$ cat src/rtl/button_debounce_fsm.sv
// ---------------------------------------------------------------------------
// button_debounce_fsm
//
// Debounces and classifies the synchronized push-button level coming from the
// button-conditioning stage. The FSM runs on the board clock but only moves
// on cycles where the 1200 Hz enable `tick` is high. It produces a clean
// pressed level, one-clock press/release/auto-repeat pulses and an 8-bit
// wrapping press counter.
//
// Optional feature macro: BTN_AUTOREPEAT_EN
//   defined   -> HOLD state and auto-repeat `hold_pulse` are built
//   undefined -> no HOLD state, `hold_pulse` tied to 0
//
// Ports
//   clock          in   board clock, all state changes on the rising edge
//   reset          in   synchronous, active-high reset
//   tick           in   one-clock 1200 Hz enable
//   btn_in         in   synchronized button level (polarity set by ACTIVE_LOW)
//   level          out  debounced pressed state, 1 = pressed
//   press_pulse    out  one-clock pulse on accepted press
//   release_pulse  out  one-clock pulse on accepted release
//   hold_pulse     out  one-clock pulse on first and each later auto-repeat
//   press_count    out  accepted presses, modulo 256
// ---------------------------------------------------------------------------
module button_debounce_fsm #(
    parameter bit          ACTIVE_LOW     = 1'b1,
    parameter int unsigned DEBOUNCE_TICKS = 24,
    parameter int unsigned HOLD_TICKS     = 1200,
    parameter int unsigned REPEAT_TICKS   = 240,
    parameter int unsigned CNT_W          = 11
) (
    input  logic       clock,
    input  logic       reset,
    input  logic       tick,
    input  logic       btn_in,
    output logic       level,
    output logic       press_pulse,
    output logic       release_pulse,
    output logic       hold_pulse,
    output logic [7:0] press_count
);

`ifdef BTN_AUTOREPEAT_EN
    typedef enum logic [2:0] {
        S_IDLE         = 3'd0,
        S_PRESS_WAIT   = 3'd1,
        S_PRESSED      = 3'd2,
        S_HOLD         = 3'd3,
        S_RELEASE_WAIT = 3'd4
    } state_t;

    localparam logic [CNT_W-1:0] HOLD_LAST   = CNT_W'(HOLD_TICKS - 1);
    localparam logic [CNT_W-1:0] REPEAT_LAST = CNT_W'(REPEAT_TICKS - 1);
`else
    typedef enum logic [2:0] {
        S_IDLE         = 3'd0,
        S_PRESS_WAIT   = 3'd1,
        S_PRESSED      = 3'd2,
        S_RELEASE_WAIT = 3'd4
    } state_t;

    // Without auto-repeat the PRESSED count is never compared; it saturates
    // at the longest hold/repeat interval instead of wrapping.
    localparam int unsigned      TIMER_MAX = (HOLD_TICKS > REPEAT_TICKS) ? HOLD_TICKS : REPEAT_TICKS;
    localparam logic [CNT_W-1:0] TIMER_TOP = CNT_W'(TIMER_MAX - 1);
`endif

    localparam logic [CNT_W-1:0] DEB_LAST = CNT_W'(DEBOUNCE_TICKS - 1);
    localparam logic [CNT_W-1:0] CNT_ONE  = CNT_W'(1);

    state_t           state_q, state_d;
    logic [CNT_W-1:0] cnt_q, cnt_d;
    logic             level_q, level_d;
    logic             press_pulse_q, press_pulse_d;
    logic             release_pulse_q, release_pulse_d;
    logic [7:0]       press_count_q, press_count_d;
    logic             raw;

`ifdef BTN_AUTOREPEAT_EN
    logic             hold_pulse_q, hold_pulse_d;
`endif

    // Normalise polarity so that raw = 1 always means "pressed".
    assign raw = btn_in ^ ACTIVE_LOW;

    always_comb begin
        state_d         = state_q;
        cnt_d           = cnt_q;
        level_d         = level_q;
        press_count_d   = press_count_q;
        // Pulses self-clear every cycle, including cycles without a tick.
        press_pulse_d   = 1'b0;
        release_pulse_d = 1'b0;
`ifdef BTN_AUTOREPEAT_EN
        hold_pulse_d    = 1'b0;
`endif

        if (tick) begin
            case (state_q)
                S_IDLE: begin
                    if (raw) begin
                        state_d = S_PRESS_WAIT;
                        cnt_d   = CNT_ONE;
                    end
                end

                S_PRESS_WAIT: begin
                    if (!raw) begin
                        // Bounce: drop back silently.
                        state_d = S_IDLE;
                        cnt_d   = '0;
                    end else if (cnt_q == DEB_LAST) begin
                        state_d       = S_PRESSED;
                        level_d       = 1'b1;
                        press_pulse_d = 1'b1;
                        press_count_d = press_count_q + 8'd1;
                        cnt_d         = '0;
                    end else begin
                        cnt_d = cnt_q + CNT_ONE;
                    end
                end

                S_PRESSED: begin
                    if (!raw) begin
                        state_d = S_RELEASE_WAIT;
                        cnt_d   = CNT_ONE;
`ifdef BTN_AUTOREPEAT_EN
                    end else if (cnt_q == HOLD_LAST) begin
                        state_d      = S_HOLD;
                        hold_pulse_d = 1'b1;
                        cnt_d        = '0;
                    end else begin
                        cnt_d = cnt_q + CNT_ONE;
                    end
`else
                    end else if (cnt_q != TIMER_TOP) begin
                        cnt_d = cnt_q + CNT_ONE;
                    end
`endif
                end

`ifdef BTN_AUTOREPEAT_EN
                S_HOLD: begin
                    if (!raw) begin
                        state_d = S_RELEASE_WAIT;
                        cnt_d   = CNT_ONE;
                    end else if (cnt_q == REPEAT_LAST) begin
                        hold_pulse_d = 1'b1;
                        cnt_d        = '0;
                    end else begin
                        cnt_d = cnt_q + CNT_ONE;
                    end
                end
`endif

                S_RELEASE_WAIT: begin
                    if (raw) begin
                        // Release rejected: hold timing restarts from zero
                        // and any auto-repeat run is abandoned.
                        state_d = S_PRESSED;
                        cnt_d   = '0;
                    end else if (cnt_q == DEB_LAST) begin
                        state_d         = S_IDLE;
                        level_d         = 1'b0;
                        release_pulse_d = 1'b1;
                        cnt_d           = '0;
                    end else begin
                        cnt_d = cnt_q + CNT_ONE;
                    end
                end

                default: begin
                    state_d = S_IDLE;
                    cnt_d   = '0;
                    level_d = 1'b0;
                end
            endcase
        end
    end

    // Reset has priority, so a tick arriving in a reset cycle is discarded.
    always_ff @(posedge clock) begin
        if (reset) begin
            state_q         <= S_IDLE;
            cnt_q           <= '0;
            level_q         <= 1'b0;
            press_pulse_q   <= 1'b0;
            release_pulse_q <= 1'b0;
            press_count_q   <= 8'd0;
`ifdef BTN_AUTOREPEAT_EN
            hold_pulse_q    <= 1'b0;
`endif
        end else begin
            state_q         <= state_d;
            cnt_q           <= cnt_d;
            level_q         <= level_d;
            press_pulse_q   <= press_pulse_d;
            release_pulse_q <= release_pulse_d;
            press_count_q   <= press_count_d;
`ifdef BTN_AUTOREPEAT_EN
            hold_pulse_q    <= hold_pulse_d;
`endif
        end
    end

    assign level         = level_q;
    assign press_pulse   = press_pulse_q;
    assign release_pulse = release_pulse_q;
    assign press_count   = press_count_q;
`ifdef BTN_AUTOREPEAT_EN
    assign hold_pulse    = hold_pulse_q;
`else
    assign hold_pulse    = 1'b0;
`endif

endmodule

$ cat config.mk
export PLATFORM = asap7
export DESIGN_NAME = button_debounce_fsm
export DESIGN_NICKNAME = d
export VERILOG_FILES = /design/src/rtl/button_debounce_fsm.sv
export SDC_FILE = /design/constraint.sdc
export NUM_CORES = 1
export LEC_CHECK = 0
export BUFFER_PORTS_ARGS = -buffer_cell BUFx3_ASAP7_75t_R
export CORE_MARGIN = 1.2
export CORE_UTILIZATION = 60
export CORNER = BC
export CTS_CLUSTER_DIAMETER = 25
export CTS_CLUSTER_SIZE = 12
export DETAILED_ROUTE_END_ITERATION = 12
export PLACE_DENSITY = 0.92
export SYNTH_ARGS = -nofsm -noshare
export SYNTH_HDL_FRONTEND = slang
export SYNTH_SLANG_ARGS = --single-unit
$ cat constraint.sdc
# times in ps, capacitances in fF
create_clock -name clock -period 530 [get_ports clock]
set_clock_uncertainty 10 [all_clocks]
set_input_delay 106 -clock clock [delete_from_list [all_inputs] [get_ports clock]]
set_output_delay 106 -clock clock [all_outputs]
set_load 2 [all_outputs]
# Yosys cells after proc, flatten, opt, wreduce, memory -nomap -nowiden
# Cells that the tools add are included.
# Widths: inputs -> output; s select.
# totals
register_bits	25
output_inout_bits	12
# op_classes
n_addsub	2
n_eq_ne	14
n_mux	20
bitwise_logic	5
n_reduce_logical	8
# ops
cell	count
$mux 11	6
$pmux 11 s4	1
$mux 3	6
$ne 2x2->1 const B	6
$pmux 3 s4	1
$add 11x1->11 const B	1
$eq 11x5->1 const B	1
$ne 11x11->1 const B	1
$ne 3x3->1 const B	3
$add 8x1->8 const B	1
$reduce_or 4->1	2
$reduce_and 6->1	1
$mux 1	5
$not 1->1	5
$reduce_and 5->1	1
$reduce_and 4->1	1
$eq 3x1->1 const B	1
$eq 3x2->1 const B	1
$eq 3x3->1 const B	1
$logic_not 3->1	1
$pmux 1 s3	1
$reduce_and 3->1	1
$reduce_or 2->1	1

# Depth between registers and ports, before layout
# Gate-level depths: netlist of run 1.
# logic_depth
word_depth	4
depth_mapped	7
ltp_nobuf	5

# Worst setup path after synthesis of run 1
# Ideal clock, no wire load.
# synth_path
path_type	input to register
start	in btn_in
end	reg press_count_q[7] (netlist: press_count[7])
t_arrival_ps	251.3
required_ps	504.8
slack_ps	253.5
path_stages	6
path_cell_list	BUFx2 > INVx1 > AND5x2 > AND4x1 > AND5x1 > AO21x1
# synth_between
elab_chain_cells	2
# synth_rtl
item	line_no	rtl
start: declaration	35	input logic btn_in,
$not 1->1 (no line)	-	
$reduce_and 4->1 (no line)	-	
end signal: assignment	199	press_count_q <= press_count_d;
end: declaration	76	logic [7:0] press_count_q, press_count_d;
# No other way between the ends.
# A chain may end at the register's enable or synchronous reset.

# Worst setup path in the final report of run 1
# layout_path
start	reg cnt_q[0]
end	reg cnt_q[10]
# layout_between
elab_chain_cells	4
word_cells_on_any_way	11
cone_classes	add/sub: 1; eq/ne: 3; mux: 6; reduce/logical: 1
# layout_rtl
item	line_no	rtl
start: declaration	72	logic [CNT_W-1:0] cnt_q, cnt_d;
start signal: assignment	195	cnt_q <= cnt_d;
$add 11x1->11 or $eq 11x5->1 (tied branches)	-	
$mux 11, on equally long branches	112, 162, 136	
$mux 11, on equally long branches	157, 108, 124	
$pmux 11 s4	99	case (state_q)
# Parallel ways exist; a longest one is shown, timed or not. The select of a mux whose other input is x is not followed.

==> results of run 1 <==
-- power breakdown --
part | total [µW] | switching [µW] | leakage [µW] | internal [µW]
Sequential | 73.0 | 1.50 | 0.00412 | 71.5
Clock | 56.6 | 23.7 | 0.000587 | 32.9
Combinational | 10.9 | 6.68 | 0.00916 | 4.24
-- Yosys cell counts, types with 6 or more instances --
master	instances	area, µm²
DFFHQNx1	25	7.29
INVx1	24	1.05
AND3x1	12	1.05
OR3x1	10	0.875
AO21x1	8	0.700
BUFx2	8	0.583
OA211x2	8	0.933
OAI21x1	8	0.933
AND5x1	6	0.700
OA21x2	6	0.612
OR4x1	6	0.612
-- how the worst min path moves through the flow --
stage                                 to  cells after the start           start
after floorplan           press_count[5]                      1  press_count[5]
after global placement    press_count[5]                      1  press_count[5]
after detailed placement  press_count[5]                      1  press_count[5]
after CTS                 press_count[5]                      1  press_count[5]
after global routing      press_count[5]                      1  press_count[5]
final                     press_count[5]                      1  press_count[5]
-- state kept, by name (all words and copies together) (netlist names) --
name / flops
press_count: 8
release_pulse: 1
cnt_q: 11
level: 1
state_q: 3
press_pulse: 1
-- kinds of logic (layout without fill, tap and decap cells) --
group                  Yosys count  in the layout  synth area share (%)
AO/OA/AOI/OAI                   38             38                  21.5
flip-flops                      25             25                  35.8
buffers and inverters           33             42                  8.74
XOR/XNOR                         3              3                  2.36
AND/OR/NAND/NOR                 63             63                  31.4
other                            1              1                 0.215
-- per-stage QoR --
stage          utilization, %  total power [µW]  hold slack, ps  setup WS [ps]  instance area (µm²)
2_1_floorplan               -              86.4            25.1            254                 20.4
3_5_place_dp             67.4              86.7            26.7            250                 22.1
5_1_grt                  69.4               143            30.1            281                 22.7
6_report                 69.4               141            28.5            286                 22.7
3_3_place_gp             67.4              86.5            25.9            253                 22.1
4_1_cts                  69.4               140            28.0            287                 22.7
-- final cells by class --
type                       instances  area, µm²  area share, %
multi-input combinational        104       11.2           49.5
tap                               42       1.22           5.39
timing repair buffer              14       1.22           5.39
sequential                        25       7.29           32.1
inverter                          24       1.05           4.62
tie                                1     0.0437          0.192
clock buffer                       4      0.656           2.89
-- worst reg2reg max path, stage by stage, from the launching register on --
cell and delay, ps:
DFFHQNx1 59, OR4x1 43, OR5x1 45, OR5x1 40, XOR2x2 28, AND2x4 13
-- placed cells by master (no fill, tap or decap), drive strengths merged, types with 2 or more instances in the layout --
master and instances:
AND3 12, NOR2 4, NAND2 5, OR4 6
AND5 7, AO31 2, XOR2 2, OR5 3
AOI21 5, OA211 8, BUF 18, AND2 5
NOR3 2, OR3 10, OAI21 8, INV 24
AND4 3, OA21 6, OR2 5, AO21 8
DFFHQN 25
-- routing by layer --
metal,part of all wire (%),wire length [µm],vias up
M1,-,-,594
M2,39,132,763
M3,50,168,86
M4,7.4,25,12
M5,3.0,10,0
M6,0,0,0
M7,0,0,-
==> metrics.txt, run 1 <==
status finished clean; Async SR Flop Fraction 0%; Crit Path Max Fanout 7; vias in the first global route between 1,000 and 1,500; main flop type after synthesis DFFHQNx1; Finished Layout Cells 214; Worst-Margin Slew between 60 and 70 ps; CP dominant cell by count OR5x1; grt ovf 0; FF-to-FF setup slack 286 ps; M2 track demand over resource 14.6%; crit-path cells OR4x1 > OR5x1 > OR5x1 > XOR2x2 > AND2x4; GR Util M3 12.9%; relative slew slack 78.9%; synthesized area slightly above 20 µm²; Worst EP arrival 266 ps; Yosys reg bits 25; Lkg Pwr about 0.014 µW; distinct cell type count after synthesis 28; clock transition at the registers of the reported paths 35 ps; Worst path max stage delay between 50 and 60 ps; Initial DRT Pass Iterations 2; Diodes inserted 0; clock latency on the worst-skew pair 38 ps; Final Max Tran Viols 0; crit path launch cnt_q[0]; Post-Synthesis Cells 163; DR DRC count 0; r2r endpoint cnt_q[10]; Crit path depth 5; Worst setup EP type flip-flop; worst r2r src cnt_q[0]; endpoints failing hold 0; Crit path buffers/inverters 0; Min-Delay Path Class flip-flop to flip-flop; number of routed nets with antenna violations 0; YS warnings 1; die area 67.6 µm²; Worst Setup EP cnt_q[10]; TNS Setup 0 ps; via count 1,455; final wirelength 336 µm; max capacitance violation total 0; Row Count 21; clk buf depth 2; Peak supply drop 5.27 mV; syn_area_per_cell 0.125 µm²; final net count 177; Detailed Place HPWL 263 µm; GR Util M4 1.40%; Critical Path RT 552 ps; starting density of the core slightly above 60%; Fmax 4090 MHz; WL/cell 1.57 µm; H-tree depth 1; CTS Sinks 25; IO Pins 16; via/cell ratio 6.80; worst reg-to-reg path cell count 5; Period minus WS final 244 ps; Seq/Total Area, Yosys 35.8%; critical path startpoint category flip-flop; Die H roughly 8.2 µm; first-pass GRT wire length between 500 and 600 µm; Post-Place Cells 210; proportion of layout cells with a drive suffix above 1 27.9%; slowest cell on the critical path DFFHQNx1; # port buffers 14; post-CTS resize count 0; RePlAce Congestion 0.480; TritonCTS clock tree built; Setup Fix Bufs, Post-CTS 0; period utilization 46.1%; Core ar. 32.8 µm²; largest net degree at the start of global routing 16; GRT Max-Usage Layer M2; GR Util All Layers under 10%; critical path class flip-flop to flip-flop; 1st-iter DRT viols 25; chip width slightly above 8 µm; RSZ-0062 raised after global routing no; hold buffers post-CTS 0; TritonCTS Buffers 3; Area Growth Syn to Fin 11.7%; syn_nets 167; Clock Root Buffer BUFx2; delay-heaviest family, CP simple AND/OR/NAND/NOR gates; power density cells 6190 mW/mm²; fillcell total between 150 and 200; Setup-failing EPs final 0
Power figures use the tool's default switching activity.
==> run 2: changes to the inputs <==
--- a/config.mk
+++ b/config.mk
@@ -7,12 +7,12 @@
 export LEC_CHECK = 0
 export BUFFER_PORTS_ARGS = -buffer_cell BUFx3_ASAP7_75t_R
 export CORE_MARGIN = 1.2
-export CORE_UTILIZATION = 60
+export CORE_UTILIZATION = 53
 export CORNER = BC
 export CTS_CLUSTER_DIAMETER = 25
 export CTS_CLUSTER_SIZE = 12
 export DETAILED_ROUTE_END_ITERATION = 12
-export PLACE_DENSITY = 0.92
+export PLACE_DENSITY = 0.87
 export SYNTH_ARGS = -nofsm -noshare
 export SYNTH_HDL_FRONTEND = slang
 export SYNTH_SLANG_ARGS = --single-unit
==> constraint.sdc (replaced) <==
# times in ps, capacitances in fF
create_clock -name clock -period 216 [get_ports clock]
set_clock_uncertainty 10 [all_clocks]
set_input_delay 43.2 -clock clock [delete_from_list [all_inputs] [get_ports clock]]
set_output_delay 43.2 -clock clock [all_outputs]
set_load 2 [all_outputs]
==> metrics.txt, run 2 (synthesis results as in run 1) <==
Final Max Tran Viols 0; # port buffers 14; Fmax 4730 MHz; relative slew slack 82.5%; Clk pwr share 39.6%; DR DRC count 0; Largest register FFs 11; TNS Setup 0 ps; TritonCTS Buffers 3; CTS Sinks 25; Min Hold Slack 4.58 ps; power density cells 14,400 mW/mm²; Worst setup EP type flip-flop; Logic pwr share 9.5%; number of routed nets with antenna violations 0; Diodes inserted 0; critical path class flip-flop to flip-flop; most frequent cells in the layout BUFx3 (27), INVx1 (24), DFFHQNx1 (22), AND3x1 (12), OR3x1 (10); via count roughly 1,600; 1st-iter DRT viols 38; Tot Pwr 350 µW; Lkg Pwr 0.0163 µW; Psw roughly 79 µW; critical path startpoint category flip-flop; RePlAce Congestion 0.516; Clock Root Buffer BUFx2; Setup-failing EPs final 0; grt ovf 0; clk buf depth 2; TritonCTS clock tree built; Initial DRT Pass Iterations 2; switching fraction of total power 22.7%; Min-Delay Path Class primary input to flip-flop; Area Growth Syn to Fin 19.2%; first-pass GRT wire length roughly 640 µm; final net count 192; clock latency on the worst-skew pair 38 ps; Period minus WS final 211 ps; GR Util All Layers roughly 6.3%; period utilization 97.9%; vias in the first global route 1,496; Worst-Margin Slew 56.1 ps; Crit Path Max Fanout 10; H-tree depth 1; Detailed Place HPWL 288 µm; Peak supply drop 6.20 mV; most common cell after layout, fill and taps aside BUFx3; max capacitance violation total 0; Core ar. 36.2 µm²; clock transition at the registers of the reported paths approximately 34 ps; Row Count 22; Int Power 271 µW; proportion of layout cells with a drive suffix above 1 about a third; power share of the sequential group 50.9%; chip width 8.60 µm; status finished clean; IO Pins 16; most flop-heavy register cnt_q; die area 73.9 µm²; Die H 8.60 µm; largest net degree at the start of global routing 16; via/cell ratio 6.71; endpoints failing hold 0; WL/cell 1.62 µm; Worst EP arrival 241 ps; starting density of the core 56.2%; Critical Path RT 246 ps; final wirelength 374 µm
run 2: cell types whose count changed in the layout (fill, tap and decap cells not counted), sizes merged:
cell  delta
BUF     +15
run 2: routing by layer:
layer,vias to the layer above,wire length [µm],global-route usage (%)
M2,821,149,13.7
M6,0,0,0
M4,19,20,1.25
M7,-,0,0
M3,86,191,13.2
M5,0,12,1.99
M1,624,-,-
run 2: layout make-up:
cell class / instances / area, µm²
Clock buffer: 4 / 0.656
Sequential cell: 25 / 7.33
Tie cell: 1 / 0.0437
Fill cell: 180 / 12.0
Timing Repair Buffer: 29 / 2.65
Multi-Input combinational cell: 104 / 11.2
Inverter: 24 / 1.05
Tap cell: 44 / 1.28
run 2: power groups by stage:
stage	logic, µW	registers (µW)	clock network, µW
after CTS	32.2	178	140
after global routing	34.6	179	145
after global placement	31.6	185	0
after detailed placement	32.1	185	0
after floorplan	28.8	183	0
final	33.2	178	139
run 2: critical path: stages (launching register included):
cell and delay (ps):
DFFHQNx2 50, BUFx6f 17, NOR3x1 11, AND4x1 32
AO221x1 29, AOI21x1 24, OA211x2 38
run 2: worst paths after layout:
kind	startpoint	endpoint	slack, ps	cells past startpoint
min reg2reg	press_count[5]	press_count[5]	28	1
min	reset	level	5	2
max	cnt_q[1]	cnt_q[3]	5	6
max reg2reg	cnt_q[1]	cnt_q[3]	5	6
run 2: metrics by stage:
step | utilization (%) | std cells | instance area, µm² | worst slack (ps)
floorplan | - | 163 | 20.4 | -11.3
global placement | 64.6 | 226 | 23.4 | 2.16
detailed placement | 64.6 | 226 | 23.4 | -0.526
CTS | 66.4 | 230 | 24.1 | 1.36
global route | 66.9 | 231 | 24.3 | -0.599
finish | 66.9 | 231 | 24.3 | 4.51
run 2: what timing repair did:
item / in CTS / in global routing
endpoints found under the setup margin: 0 / 10
gates resized for setup: 0 / 3
setup buffers: 0 / 1
hold buffers: 0 / 0
==> run 3: changes to the inputs <==
--- a/config.mk
+++ b/config.mk
@@ -7,12 +7,12 @@
 export LEC_CHECK = 0
 export BUFFER_PORTS_ARGS = -buffer_cell BUFx3_ASAP7_75t_R
 export CORE_MARGIN = 1.2
-export CORE_UTILIZATION = 53
+export CORE_UTILIZATION = 23
 export CORNER = BC
 export CTS_CLUSTER_DIAMETER = 25
 export CTS_CLUSTER_SIZE = 12
 export DETAILED_ROUTE_END_ITERATION = 12
-export PLACE_DENSITY = 0.87
+export PLACE_DENSITY = 0.51
 export SYNTH_ARGS = -nofsm -noshare
 export SYNTH_HDL_FRONTEND = slang
 export SYNTH_SLANG_ARGS = --single-unit
==> metrics.txt, run 3 (synthesis results as in run 1) <==
die area 139 µm²; TNS Setup 0 ps; clock transition at the registers of the reported paths about 35 ps; RSZ-0062 raised after global routing no; DR DRC count 0; WL/cell 1.47 µm; Min-Delay Path Class primary input to flip-flop; grt ovf 0; Clock Root Buffer BUFx2; proportion of layout cells with a drive suffix above 1 a little over a third; via count between 1,000 and 1,500; CTS Sinks 25; Worst Setup EP cnt_q[6]; critical path startpoint category flip-flop; Area Growth Syn to Fin 25.1%; Peak supply drop 5.22 mV; worst reg-to-reg path cell count 5; critical path class flip-flop to flip-flop; most flop-heavy register cnt_q; Period minus WS final between 200 and 250 ps; placed inst area between 20 and 25 µm²; chip width 11.8 µm; via/cell ratio 5.58; Min Hold Slack 3.68 ps; FF-to-FF setup slack 9 ps; Core ar. 85.8 µm²; relative slew slack 82.2%; most frequent cells in the layout BUFx3 (35), DFFHQNx1 (25), INVx1 (24), AND3x1 (12), OR3x1 (10); hold buffers post-CTS 0; starting density of the core 23.7%; Fmax about 4800 MHz; # port buffers 14; clk buf depth 2; Setup Fix Bufs, Post-CTS 0; 1st-iter DRT viols 28; Setup-failing EPs final 0; Worst EP arrival 227 ps; GR Util All Layers 3.48%; fillcell total 417; Lkg Pwr 0.0168 µW; worst r2r src state_q[0]; largest net degree at the start of global routing 16; Row Count 34; finished layout cell area about 25 µm²; r2r endpoint cnt_q[6]; H-tree depth 1; clock latency on the worst-skew pair between 30 and 40 ps; Largest register FFs 11; Worst setup EP type flip-flop; Initial DRT Pass Iterations 3; Place WS 7.17 ps; Critical Path RT 235 ps; Detailed Place HPWL approximately 300 µm; Die H 11.8 µm; Final Util 29.7%; final wirelength around 390 µm; number of routed nets with antenna violations 0; vias in the first global route 1,470; status finished clean; TritonCTS clock tree built; Diodes inserted 0; IO Pins 16; Setup WS post-layout 8.50 ps; crit path launch state_q[0]; endpoints failing hold 0; Crit Path Max Fanout 10; TritonCTS Buffers 3; post-CTS resize count 0; Worst-Margin Slew 57.1 ps; RePlAce Congestion 0.567; most common cell after layout, fill and taps aside BUFx3; Final Max Tran Viols 0; first-pass GRT wire length roughly 630 µm; period utilization 96.1%; power density cells 13,800 mW/mm²; final net count 199; max capacitance violation total 0
-- run 3: cell count changes in the layout (fill, tap and decap cells not counted), sizes merged --
cell / delta
BUF: +7
-- run 3: area by class of cell --
| cell class | count | area (µm²) | area share (%) |
|---|---|---|---|
| clock buffer | 4 | 0.656 | 2.58 |
| tie | 1 | 0.0437 | 0.172 |
| inverter | 24 | 1.05 | 4.12 |
| sequential | 25 | 7.29 | 28.6 |
| timing repair buffer | 36 | 3.21 | 12.6 |
| multi-input combinational | 104 | 11.2 | 44.1 |
| tap | 68 | 1.98 | 7.78 |
-- run 3: metrics by stage --
stage	total power, µW	std cells
after floorplan	212	163
after global placement	219	258
after detailed placement	219	258
after CTS	355	262
after global routing	361	262
final	352	262
-- run 3: how the worst min path moves through the flow --
stage / startpoint / end / slack (ps) / cells after the start
6_report: reset / level / 4 / 2
4_1_cts: reset / level / 2 / 2
5_1_grt: reset / level / 1 / 2
3_3_place_gp: press_count[5] / press_count[5] / 26 / 1
3_5_place_dp: press_count[5] / press_count[5] / 26 / 1
2_1_floorplan: press_count[5] / press_count[5] / 25 / 1
-- run 3: per-layer routing --
| metal | wire [µm] | vias up | GRT usage (%) |
|---|---|---|---|
| M5 | 13 | 0 | 0.897 |
| M1 | - | 638 | - |
| M6 | 0 | 0 | 0 |
| M4 | 18 | 14 | 1.27 |
| M2 | 174 | 770 | 7.77 |
| M3 | 180 | 41 | 6.97 |
| M7 | 0 | - | 0 |
-- run 3: critical path, stage by stage, from the launching register on --
cell and delay [ps]:
DFFHQNx1 56, INVx1 22, OR3x1 27, AO221x1 26
AOI21x1 28, AND3x1 26
-- run 3: report_power, final --
| part | internal (µW) | switching, µW | total (µW) |
|---|---|---|---|
| registers | 176 | 2.12 | 178 |
| logic | 15.0 | 19.5 | 34.6 |
| clock network | 80.9 | 59.2 | 140 |
